## src/rtl/pulse_pkg.sv

```systemverilog
// Shared encodings for the pulse-train generator: FSM states and mode values.
package pulse_pkg;

    typedef enum logic [1:0] {
        ST_IDLE = 2'd0,
        ST_HIGH = 2'd1,
        ST_LOW  = 2'd2
    } state_t;

    localparam logic MODE_ONESHOT = 1'b0;
    localparam logic MODE_CONT    = 1'b1;

endpackage

```

## src/rtl/pulse_phase_timer.sv

```systemverilog
// Loadable down-counter timing one phase (high or low) of the pulse train.
// Load has priority over counting; the counter parks at zero.
module pulse_phase_timer #(
    parameter int WIDTH_W = 8
) (
    input  logic               clock,
    input  logic               reset_n,
    input  logic               load,
    input  logic [WIDTH_W-1:0] load_val,
    input  logic               enable,
    output logic               zero
);

    logic [WIDTH_W-1:0] cnt;

    // Load a new phase length or count the current one down to zero
    always_ff @(posedge clock or negedge reset_n) begin
        if (!reset_n) begin
            cnt <= '0;
        end else if (load) begin
            cnt <= load_val;
        end else if (enable && (cnt != '0)) begin
            cnt <= cnt - WIDTH_W'(1);
        end
    end

    assign zero = (cnt == '0);

endmodule

```

## src/rtl/pulse_train_gen.sv

```systemverilog
// Programmable pulse-train generator: one-shot (pulse_count pulses) or
// continuous, with configurable high/low phase lengths. Outputs registered.
module pulse_train_gen
    import pulse_pkg::*;
#(
    parameter int WIDTH_W = 8,
    parameter int COUNT_W = 8
) (
    input  logic               clock,
    input  logic               reset_n,
    input  logic               start,
    input  logic               stop,
    input  logic               mode,
    input  logic [WIDTH_W-1:0] high_len,
    input  logic [WIDTH_W-1:0] low_len,
    input  logic [COUNT_W-1:0] pulse_count,
    output logic               signal,
    output logic               busy,
    output logic               done,
    output logic               err,
    output logic [COUNT_W-1:0] pulse_num
);

    state_t             state;
    logic               lat_mode;
    logic [WIDTH_W-1:0] lat_high;
    logic [WIDTH_W-1:0] lat_low;
    logic [COUNT_W-1:0] lat_count;

    logic               cfg_ok;
    logic               accept;
    logic               more;
    logic               tmr_load;
    logic [WIDTH_W-1:0] tmr_val;
    logic               tmr_en;
    logic               tmr_zero;

    // Zero-length phases, or a one-shot of zero pulses, are rejected
    assign cfg_ok = (high_len != '0) && (low_len != '0) &&
                    ((mode == MODE_CONT) || (pulse_count != '0));
    assign accept = (state == ST_IDLE) && start && !stop && cfg_ok;
    // Another pulse follows the current low phase
    assign more   = (lat_mode != MODE_ONESHOT) || (pulse_num < lat_count);
    assign tmr_en = (state != ST_IDLE);

    // Phase timer reload: new phase length on each transition, cleared on abort
    always_comb begin
        tmr_load = 1'b0;
        tmr_val  = '0;
        case (state)
            ST_IDLE: begin
                if (accept) begin
                    tmr_load = 1'b1;
                    tmr_val  = high_len - WIDTH_W'(1);
                end
            end
            ST_HIGH: begin
                if (stop) begin
                    tmr_load = 1'b1;
                end else if (tmr_zero) begin
                    tmr_load = 1'b1;
                    tmr_val  = lat_low - WIDTH_W'(1);
                end
            end
            ST_LOW: begin
                if (stop) begin
                    tmr_load = 1'b1;
                end else if (tmr_zero && more) begin
                    tmr_load = 1'b1;
                    tmr_val  = lat_high - WIDTH_W'(1);
                end
            end
            default: begin
                tmr_load = 1'b1;
            end
        endcase
    end

    pulse_phase_timer #(.WIDTH_W(WIDTH_W)) u_timer (
        .clock    (clock),
        .reset_n  (reset_n),
        .load     (tmr_load),
        .load_val (tmr_val),
        .enable   (tmr_en),
        .zero     (tmr_zero)
    );

    // Train sequencing FSM with registered outputs; done/err are single-cycle strobes
    always_ff @(posedge clock or negedge reset_n) begin
        if (!reset_n) begin
            state     <= ST_IDLE;
            signal    <= 1'b0;
            busy      <= 1'b0;
            done      <= 1'b0;
            err       <= 1'b0;
            pulse_num <= '0;
            lat_mode  <= MODE_ONESHOT;
            lat_high  <= '0;
            lat_low   <= '0;
            lat_count <= '0;
        end else begin
            done <= 1'b0;
            err  <= 1'b0;
            case (state)
                ST_IDLE: begin
                    if (start && !stop) begin
                        if (cfg_ok) begin
                            state     <= ST_HIGH;
                            signal    <= 1'b1;
                            busy      <= 1'b1;
                            pulse_num <= COUNT_W'(1);
                            lat_mode  <= mode;
                            lat_high  <= high_len;
                            lat_low   <= low_len;
                            lat_count <= pulse_count;
                        end else begin
                            err <= 1'b1;
                        end
                    end
                end
                ST_HIGH: begin
                    if (stop) begin
                        state  <= ST_IDLE;
                        signal <= 1'b0;
                        busy   <= 1'b0;
                    end else if (tmr_zero) begin
                        state  <= ST_LOW;
                        signal <= 1'b0;
                    end
                end
                ST_LOW: begin
                    if (stop) begin
                        state  <= ST_IDLE;
                        signal <= 1'b0;
                        busy   <= 1'b0;
                    end else if (tmr_zero) begin
                        if (more) begin
                            state     <= ST_HIGH;
                            signal    <= 1'b1;
                            pulse_num <= pulse_num + COUNT_W'(1);
                        end else begin
                            state <= ST_IDLE;
                            busy  <= 1'b0;
                            done  <= 1'b1;
                        end
                    end
                end
                default: begin
                    state  <= ST_IDLE;
                    signal <= 1'b0;
                    busy   <= 1'b0;
                end
            endcase
        end
    end

endmodule

```

## config.mk

```make
export PLATFORM = asap7
export DESIGN_NAME = pulse_train_gen
export DESIGN_NICKNAME = d
export VERILOG_FILES = /design/src/rtl/pulse_pkg.sv /design/src/rtl/pulse_phase_timer.sv /design/src/rtl/pulse_train_gen.sv
export SDC_FILE = /design/constraint.sdc
export NUM_CORES = 1
export LEC_CHECK = 0
export BUFFER_PORTS_ARGS = -buffer_cell BUFx4_ASAP7_75t_R
export CAP_MARGIN = 30
export CORE_MARGIN = 1.2
export CORE_UTILIZATION = 46
export CORNER = BC
export DETAILED_ROUTE_END_ITERATION = 7
export HOLD_SLACK_MARGIN = 10.0
export PLACE_DENSITY_LB_ADDON = 0.08
export RECOVER_POWER = 25
export SKIP_LAST_GASP = 1
export SLEW_MARGIN = 15
export SYNTH_ARGS = -nofsm -noshare
export SYNTH_HDL_FRONTEND = slang
export SYNTH_SLANG_ARGS = --single-unit
```

## constraint.sdc

```tcl
# times in ps, capacitances in fF
create_clock -name clock -period 290 [get_ports clock]
set_input_delay 58 -clock clock [delete_from_list [all_inputs] [get_ports clock]]
set_output_delay 58 -clock clock [all_outputs]
set_load 1 [all_outputs]
```

==> results of run 1 <==
[synthesized netlist by cell type, types with 7 or more instances]
master / instances / share of area, %
NAND2x1: 15 / 2.9
OR2x2: 8 / 1.5
AOI21x1: 7 / 1.8
AND2x2: 17 / 3.2
AO21x1: 29 / 5.5
OA21x2: 12 / 2.7
NOR2x1: 27 / 5.1
XNOR2x2: 12 / 4.2
AND3x1: 9 / 1.7
OAI21x1: 8 / 2.0
OA211x2: 14 / 3.5
AND4x1: 8 / 1.8
OR4x1: 9 / 2.0
INVx1: 24 / 2.3
AOI22x1: 8 / 2.5
BUFx2: 9 / 1.4
DFFASRHQNx1: 47 / 39
OR3x1: 13 / 2.5
[sequential cells by signal, summed over array words and instances (netlist names)]
| register | cells |
|---|---|
| done | 1 |
| lat_count | 8 |
| lat_mode | 1 |
| lat_high | 8 |
| state | 2 |
| err | 1 |
| busy | 1 |
| lat_low | 8 |
| signal | 1 |
| u_timer.cnt | 8 |
| pulse_num | 8 |
[metrics by stage]
| step | total power [mW] | setup slack (ps) | std cells | util [%] |
|---|---|---|---|---|
| 2_1_floorplan | 1.060 | 26.81 | 368 | - |
| 3_3_place_gp | 1.131 | 14.73 | 470 | 55.01 |
| 3_5_place_dp | 1.138 | 11.56 | 470 | 55.01 |
| 4_1_cts | 1.280 | 38.06 | 478 | 55.89 |
| 5_1_grt | 1.324 | 28.33 | 478 | 55.86 |
| 6_report | 1.277 | 36.10 | 478 | 55.86 |
[worst register-to-register path, delay by kind of cell, from the launching register on]
kind | cells | stage delay (ps)
compound gates | 3 | 48
simple gates | 4 | 137
flops | 1 | 57
[cell families after synthesis]
group,synth area share (%)
other,0.09509
flip-flops,38.73
buffers and inverters,6.307
AND/OR/NAND/NOR,22.44
XOR/XNOR,6.276
AO/OA/AOI/OAI,26.15
[per-layer routing]
layer / part of all wire, % / global-route usage (%) / up-vias / wire, µm
M1: - / - / 1268 / -
M2: 43 / 18.27 / 1812 / 389
M3: 47 / 13.91 / 163 / 421
M4: 8.0 / 2.358 / 22 / 72
M5: 1.9 / 1.351 / 0 / 17
M6: 0 / 0 / 0 / 0
M7: 0 / 0 / - / 0
[path summary, 6_finish.rpt]
kind	cells past startpoint	slack [ps]	endpoint
hold reg to reg	1	40	signal
setup reg to reg	7	36	u_timer.cnt[6]
setup / recovery	7	36	u_timer.cnt[6]
max in group asynchronous	1	217	lat_count[7]
min in group asynchronous	1	42	u_timer.cnt[2]
hold / removal	2	31	lat_low[4]
[report_power, final]
part / total [mW] / leakage [nW] / internal, mW / switching (mW)
Clock: 0.147 / 0.647 / 0.0647 / 0.0821
Sequential: 0.474 / 5.24 / 0.348 / 0.126
Combinational: 0.656 / 23.1 / 0.360 / 0.296
[layout make-up]
cell class / count / area (µm²)
tie cells: 47 / 2.056
flip-flops and latches: 47 / 17.82
clock inverters: 1 / 0.07290
fillers: 539 / 42.63
multi-input cells: 231 / 25.24
clock buffers: 7 / 0.7727
inverters: 26 / 1.166
well taps: 72 / 2.100
repair buffers: 47 / 4.724
==> flow_summary_export.csv, run 1 <==
group,metric,value,unit
sta,tns,0,ps
hold_path,min_from,"low_len[4]",
route,vias,3265,
floorplanning,die_area,153.7,µm²
global_route,grt.total_usage,7.313,%
worst_setup_path,max_stage_delay,57,ps
final_layout,drive_gt1_share,33.00,%
clock_tree,htreeDepth,2,
worst_setup_path,start_kind,"flip-flop",
clock_tree,cts_buffers,5,
pwr,ir_drop,6.068,mV
clock_tree,root_buffer,"BUFx2",
hold_path,min_path_type,"input port to flip-flop",
sta,period_share,87.55,%
final_layout,mostFrequentLayoutCells,"47 x DFFASRHQNx1, 47 x TIEHIx1, 39 x BUFx4, 29 x AO21x1, 27 x NOR2x1",
worst_setup_path,arrival,284,ps
sta,rsz0062_at_grt,"no",
sta,drv_slew,0,
route,drc,0,
worst_setup_path,path_max_fanout,11,
route,drtAntennaViolNets,0,
clock_tree,clk_pin_slew,33,ps
sta,fin_skew,4.489,ps
final_layout,antenna_cells,0,
floorplanning,core,96.58,µm²
global_route,grt_pass1_wl,1.461,mm
clock_tree,cts_buffer_depth,2,
floorplanning,num_rows,36,
synthesis,ys_ff_latch,47,
floorplanning,die_w,12.40,µm
worst_setup_path,crit_start,"u_timer.cnt[2]",
sta,whs,30.95,ps
final_layout,area_growth,17.27,%
synthesis,synth_ff_type,"DFFASRHQNx1",
sta,setup_viol,0,
sta,fmax,3939,MHz
sta,final_hold_viol_count,0,
floorplanning,initial_core_util,47.63,%
place,placed_area,53.13,µm²
worst_setup_path,cpMostUsedCell,"AND2x2",
route,wl_per_cell,1.883,µm
final_layout,design_area,53.95,µm²
global_route,grt_pass1_vias,3003,
sta,period_minus_slack,253.9,ps
outcome,status,"complete, no violations",
clock_tree,cts.sinks,47,
synthesis,synth_warnings,1,
worst_setup_path,cp.required,320,ps
run,max-cap-violations,0,
synthesis,netlist_instances,322,
place,detailed_place_hpwl,692.8,µm
pwr,power_density,23670,mW/mm²
global_route,grt_max_degree,48,
clock_tree,holdBufCountCts,0,
synthesis,synthDistinctLibCells,38,
clock_tree,cts_setup_buffers,0,
place,place.port_buffers,40,
clock_tree,worstSkewPairLatency,42,ps
worst_setup_path,crit_type,"flip-flop to flip-flop",
synthesis,async_flop_share,100.0,%
worst_setup_path,worstPathCellList,"AND4x1 > AND2x2 > OA33x2 > OAI21x1 > OR3x2 > AND2x2 > AOI221x1",
worst_setup_path,cp_top_family,"simple AND/OR/NAND/NOR gates",
route,avgViaCountPerCell,6.831,
worst_setup_path,r2r_start,"u_timer.cnt[2]",
route,initialDrtViolationCount,76,
synthesis,syn_avg_cell_area,0.1429,µm²
floorplanning,die-height,12.40,µm
worst_setup_path,critPathSlowestCell,"DFFASRHQNx1",
clock_tree,cts_tree,"built",
final_layout,nets,434,
synthesis,ys_seq_area_share,38.73,%
global_route,grt_overflow,0,
worst_setup_path,critPathCaptureType,"flip-flop",
route,drt_wl_total,900,µm
sta,slew_headroom,51.79,%
floorplanning,io-pin-count,41,
sta,tightest_slew,154.3,ps
place,gp_congestion,0.5486,
worst_setup_path,path_buf_inv,0,
clock_tree,ctsResizeCount,0,
pwr,leakage,28.98,nW
route,drtPass1Iterations,4,
synthesis,syn-cell-area,46.00,µm²
No activity file was read; power rests on OpenSTA's default activity.
==> run 2, diff against run 1 <==
--- a/config.mk
+++ b/config.mk
@@ -8,12 +8,13 @@
 export BUFFER_PORTS_ARGS = -buffer_cell BUFx4_ASAP7_75t_R
 export CAP_MARGIN = 30
 export CORE_MARGIN = 1.2
-export CORE_UTILIZATION = 46
+export CORE_UTILIZATION = 50
 export CORNER = BC
 export DETAILED_ROUTE_END_ITERATION = 7
 export HOLD_SLACK_MARGIN = 10.0
 export PLACE_DENSITY_LB_ADDON = 0.08
 export RECOVER_POWER = 25
+export SETUP_SLACK_MARGIN = 15.0
 export SKIP_LAST_GASP = 1
 export SLEW_MARGIN = 15
 export SYNTH_ARGS = -nofsm -noshare
==> run 2 against run 1 <==
  * Cell count rose by 0.42%
  * Critical path type unchanged
  * Combinational power increased by 3%
  * Highest routed layer unchanged
  * Critical endpoint is now pulse_num[3]
  * Power rose by 0.41%
==> flow_summary_export.csv, run 2 (synthesis gave the netlist of run 1 again) <==
group,metric,value,unit
global_route,grt_pass1_vias,3073,
worst_setup_path,path_buf_inv,1,
clock_tree,holdBufCountCts,0,
floorplanning,io-pin-count,41,
clock_tree,cts_setup_buffers,0,
global_route,grt.total_usage,7.672,%
worst_setup_path,crit_type,"flip-flop to flip-flop",
final_layout,drive_gt1_share,33.98,%
floorplanning,die-height,11.99,µm
clock_tree,ctsResizeCount,0,
worst_setup_path,max_stage_delay,55,ps
worst_setup_path,cpMostUsedCell,"OA211x2",
route,initialDrtViolationCount,100,
worst_setup_path,cp.required,319,ps
global_route,grt_max_degree,48,
sta,drv_slew,0,
pwr,power_density,23590,mW/mm²
route,drt_wl_total,918,µm
sta,fmax,3833,MHz
clock_tree,htreeDepth,2,
clock_tree,worstSkewPairLatency,42,ps
sta,period_share,89.97,%
sta,whs,31.24,ps
place,detailed_place_hpwl,700.6,µm
sta,rsz0062_at_grt,"no",
floorplanning,die_w,11.99,µm
place,post-place-ws,14.09,ps
clock_tree,cts_buffers,5,
route,avgViaCountPerCell,7.104,
worst_setup_path,worstPathCellList,"INVx1 > OA22x2 > OA211x2 > OA21x2 > OR3x1 > OAI21x1 > OA211x2",
route,drc,0,
clock_tree,root_buffer,"BUFx2",
worst_setup_path,critPathCaptureType,"flip-flop",
place,placed_area,53.60,µm²
final_layout,design_area,54.35,µm²
clock_tree,cts_buffer_depth,2,
route,drtPass1Iterations,4,
worst_setup_path,arrival,290,ps
final_layout,fillers,508,
final_layout,area_growth,18.16,%
floorplanning,initial_core_util,52.72,%
sta,setup_viol,0,
run,max-cap-violations,0,
sta,period_minus_slack,260.9,ps
sta,setup_ws,29.09,ps
route,vias,3410,
place,gp_congestion,0.5930,
hold_path,min_path_type,"input port to flip-flop",
sta,final_hold_viol_count,0,
clock_tree,clk_pin_slew,32,ps
worst_setup_path,cp_top_family,"compound AO/OA/AOI/OAI gates",
clock_tree,cts.sinks,47,
worst_setup_path,path_max_fanout,13,
pwr,leakage,29.61,nW
worst_setup_path,start_kind,"flip-flop",
floorplanning,core,87.25,µm²
clock_tree,cts_tree,"built",
sta,slew_headroom,52.24,%
outcome,status,"complete, no violations",
floorplanning,num_rows,34,
sta,tightest_slew,152.8,ps
global_route,grt_pass1_wl,1.486,mm
final_layout,mostFrequentLayoutCells,"47 x DFFASRHQNx1, 47 x TIEHIx1, 39 x BUFx4, 29 x AO21x1, 27 x NOR2x1",
final_layout,antenna_cells,0,
floorplanning,die_area,143.8,µm²
sta,fin_skew,5.007,ps
global_route,grt_overflow,0,
route,wl_per_cell,1.913,µm
place,place.port_buffers,40,
worst_setup_path,critPathSlowestCell,"OR3x1",
sta,tns,0,ps
final_layout,nets,440,
pwr,ir_drop,6.318,mV
route,drtAntennaViolNets,0,
final_layout,fin_util,62.30,%
-- run 2: final cells by class --
class                   instances  area (µm²)  area share [%]
multi-input cells             231       25.24           46.43
repair buffers                 53       5.307           9.764
well taps                      68       1.983           3.648
inverters                      26       1.166           2.146
flip-flops and latches         47       17.82           32.78
tie cells                      47       2.056           3.782
clock buffers                   8      0.7873           1.448
-- run 2: through the flow --
stage / cells / total power [mW]
3_3_place_gp: 472 / 1.144
6_report: 480 / 1.282
5_1_grt: 480 / 1.330
2_1_floorplan: 368 / 1.060
4_1_cts: 480 / 1.283
3_5_place_dp: 472 / 1.148
-- run 2: power breakdown --
| part | total [mW] | internal (mW) | switching, mW |
|---|---|---|---|
| Clock | 0.137 | 0.0589 | 0.0786 |
| Sequential | 0.469 | 0.348 | 0.121 |
| Combinational | 0.676 | 0.368 | 0.308 |
-- run 2: worst paths after layout --
| check | start | to | slack, ps | cells after the start |
|---|---|---|---|---|
| setup reg to reg | pulse_num[7] | pulse_num[3] | 29 | 7 |
| min in group asynchronous | reset_n | lat_count[0] | 43 | 1 |
| max in group asynchronous | reset_n | err | 217 | 1 |
| hold / removal | low_len[0] | lat_low[0] | 31 | 2 |
| hold reg to reg | signal | signal | 40 | 1 |
| setup / recovery | pulse_num[7] | pulse_num[3] | 29 | 7 |
-- run 2: worst register-to-register path: cells and delay by family, from the launching register on --
family / cells / stage delay [ps]
AOI/OAI and AO/OA: 5 / 121
buffers and inverters: 1 / 18
DFF: 1 / 53
and+or+nand+nor: 1 / 56
-- run 2: routing by layer --
layer  routed length (µm)  global-route usage (%)  up-vias
M1                      -                       -     1280
M2                    370                   18.97     1876
M3                    435                   14.72      223
M4                     90                   2.108       31
M5                     22                   1.560        0
M6                      0                       0        0
M7                      0                       0        -
==> run 3, diff against run 2 <==
--- a/config.mk
+++ b/config.mk
@@ -5,6 +5,7 @@
 export SDC_FILE = /design/constraint.sdc
 export NUM_CORES = 1
 export LEC_CHECK = 0
+export ABC_AREA = 1
 export BUFFER_PORTS_ARGS = -buffer_cell BUFx4_ASAP7_75t_R
 export CAP_MARGIN = 30
 export CORE_MARGIN = 1.2
==> run 3 against run 2 <==
  * First-iteration DRC count fell by 46%
  * Die area rose by 9.4%
  * Sequential power fell by 16%
  * Area after synthesis rose by 12%
  * Critical endpoint is now busy
==> flow_summary_export.csv, run 3 <==
group,metric,value,unit
synthesis,syn-cell-area,51.42,µm²
final_layout,design_area,60.17,µm²
sta,tightest_slew,159.3,ps
worst_setup_path,arrival,286,ps
place,detailed_place_hpwl,697.4,µm
final_layout,antenna_cells,0,
synthesis,netlist_instances,392,
synthesis,synth_warnings,1,
route,initialDrtViolationCount,54,
sta,period_minus_slack,257.6,ps
run,max-cap-violations,0,
clock_tree,cts_tree,"built",
worst_setup_path,crit_type,"flip-flop to flip-flop",
pwr,leakage,31.85,nW
floorplanning,die-height,12.54,µm
final_layout,mostFrequentLayoutCells,"75 x NOR2x1, 47 x DFFASRHQNx1, 47 x TIEHIx1, 42 x NAND2x1, 42 x AO21x1",
place,placed_area,59.43,µm²
final_layout,area_growth,17.01,%
route,wl_per_cell,1.544,µm
route,drt_wl_total,860,µm
global_route,grt_pass1_wl,1.462,mm
route,m4_length,44,µm
clock_tree,htreeDepth,2,
worst_setup_path,path_max_fanout,6,
place,gp_congestion,0.5429,
synthesis,synth_ff_type,"DFFASRHQNx1",
hold_path,min_path_type,"input port to flip-flop",
floorplanning,core,100.9,µm²
synthesis,syn_avg_cell_area,0.1312,µm²
sta,final_hold_viol_count,0,
pwr,p_switching,478.4,µW
sta,setup_ws,32.35,ps
pwr,power_density,18580,mW/mm²
clock_tree,holdBufCountCts,0,
place,post-place-ws,21.62,ps
pwr,switching_share,42.78,%
synthesis,synthDistinctLibCells,27,
synthesis,async_flop_share,100.0,%
synthesis,synth_top_area_cell,"DFFASRHQNx1",
clock_tree,worstSkewPairLatency,42,ps
floorplanning,initial_core_util,50.98,%
pwr,ir_drop,5.157,mV
final_layout,nets,512,
synthesis,yosysMostFrequentCell,"NOR2x1",
synthesis,synth_compound_area_share,19.93,%
clock_tree,root_buffer,"BUFx2",
sta,setup_viol,0,
synthesis,ys_top_cells_by_area,"DFFASRHQNx1 35%, NOR2x1 13%, AO21x1 7.1%",
clock_tree,cts_buffers,5,
worst_setup_path,cp.required,318,ps
synthesis,synth_common_cells,"75 x NOR2x1, 47 x DFFASRHQNx1, 42 x AO21x1, 42 x NAND2x1, 40 x INVx1",
synthesis,ys_ff_latch,47,
clock_tree,ctsResizeCount,0,
global_route,grt_pass1_vias,3125,
route,drc,0,
synthesis,ys_seq_area_share,34.65,%
route,vias,3326,
sta,fmax,3881,MHz
synthesis,synth.top_cell.area_share,34.65,%
place,place.port_buffers,40,
final_layout,final_common_cell,"NOR2x1",
synthesis,synth_comb_area_leader,"simple AND/OR/NAND/NOR gates",
pwr,p_int,639.8,µW
pwr,power_frac_seq,35.4,%
sta,rsz0062_at_grt,"no",
route,drtPass1Iterations,3,
worst_setup_path,start_kind,"flip-flop",
pwr,p_total,1.118,mW
route,drtAntennaViolNets,0,
global_route,grt_overflow,0,
sta,fin_skew,4.088,ps
floorplanning,num_rows,37,
sta,tns,0,ps
synthesis,yosys.area_share.simple,31.95,%
outcome,status,"complete, no violations",
global_route,grt.total_usage,6.906,%
floorplanning,die_w,12.54,µm
sta,slew_headroom,50.21,%
pwr,clkPwrFrac,12.6,%
route,wl_m2,376,µm
global_route,grt_max_degree,48,
route,wl_m3,414,µm
floorplanning,io-pin-count,41,
final_layout,drive_gt1_share,24.64,%
synthesis,synthAdderAreaFrac,0,%
clock_tree,cts.sinks,47,
sta,drv_slew,0,
pwr,combinationalPowerShare,52.0,%
clock_tree,cts_buffer_depth,2,
synthesis,synth_xor_area_share,7.173,%
clock_tree,clk_pin_slew,31,ps
sta,period_share,88.84,%
route,avgViaCountPerCell,5.971,
clock_tree,cts_setup_buffers,0,
floorplanning,die_area,157.3,µm²
worst_setup_path,critPathCaptureType,"flip-flop",
==> run 3: cell types whose count changed after synthesis, sizes merged, moves of 9 or more <==
| cell | previous run | this run |
|---|---|---|
| AO21 | 29 | 42 |
| AOI21 | 7 | 29 |
| INV | 26 | 47 |
| NAND2 | 15 | 45 |
| NAND3 | 0 | 9 |
| NOR2 | 27 | 84 |
| OA211 | 14 | 0 |
| OAI21 | 8 | 23 |
| OR3 | 14 | 0 |
| OR4 | 9 | 0 |
| XNOR2 | 12 | 3 |
| XOR2 | 6 | 20 |
==> run 3: area by class of cell <==
cell class              count  area, µm²
fillers                   593      40.71
multi-input cells         287      30.37
flip-flops and latches     47      17.82
repair buffers             48      4.811
inverters                  47      2.187
well taps                  74      2.158
tie cells                  47      2.056
clock buffers               7     0.7727
==> run 3: stage by stage <==
stage,hold slack [ps],utilization [%],std cells
5_1_grt,28.22,59.65,557
2_1_floorplan,41.10,-,438
6_report,31.24,59.65,557
3_5_place_dp,47.14,58.91,550
4_1_cts,27.89,59.68,557
3_3_place_gp,46.61,58.91,550
==> run 3: path summary, 6_finish.rpt <==
| path | startpoint | to | slack (ps) | depth (start not counted) |
|---|---|---|---|---|
| worst max-delay path | u_timer.cnt[1] | busy | 32 | 12 |
| worst min-delay path | low_len[1] | lat_low[1] | 31 | 2 |
| worst max register to register | u_timer.cnt[1] | busy | 32 | 12 |
| worst min register to register | signal | signal | 47 | 2 |
| max in group asynchronous | reset_n | lat_high[0] | 212 | 1 |
| min in group asynchronous | reset_n | pulse_num[6] | 42 | 1 |
==> run 3: cell families (layout without fill, tap and decap cells) <==
| kind of cell | count (synthesis) | count (layout) |
|---|---|---|
| buffers and inverters | 57 | 102 |
| XOR/XNOR | 23 | 23 |
| AO/OA/AOI/OAI | 99 | 99 |
| AND/OR/NAND/NOR | 165 | 165 |
| flip-flops | 47 | 47 |
| other | 1 | 47 |
==> run 3: per-layer routing <==
layer  vias to the layer above  part of all wire [%]  global-route usage (%)
M5                           0                   2.7                   1.831
M1                        1370                     -                       -
M4                          27                   5.1                   1.876
M3                         114                    48                   13.08
M2                        1815                    44                   16.98
M6                           0                     0                       0
M7                           -                     0                       0
==> run 3: power by group through the flow <==
stage          combinational (mW)  sequential [mW]  clock, mW
3_3_place_gp                0.578            0.403          0
5_1_grt                     0.611            0.403      0.150
6_report                    0.581            0.396      0.141
3_5_place_dp                0.584            0.403          0
4_1_cts                     0.586            0.397      0.144
2_1_floorplan               0.511            0.393          0
==> run 3: worst max-delay path, stage by stage (launching register included) <==
cell and delay (ps):
DFFASRHQNx1 57, NAND2x2 20, NOR2x2 18, NAND3x2 17
NOR2x2 17, NAND2x2 16, NAND2x1 12, INVx1 10
AOI21x1 18, BUFx3 26, NOR2x1 11, OAI21x1 10
OAI21x1 7
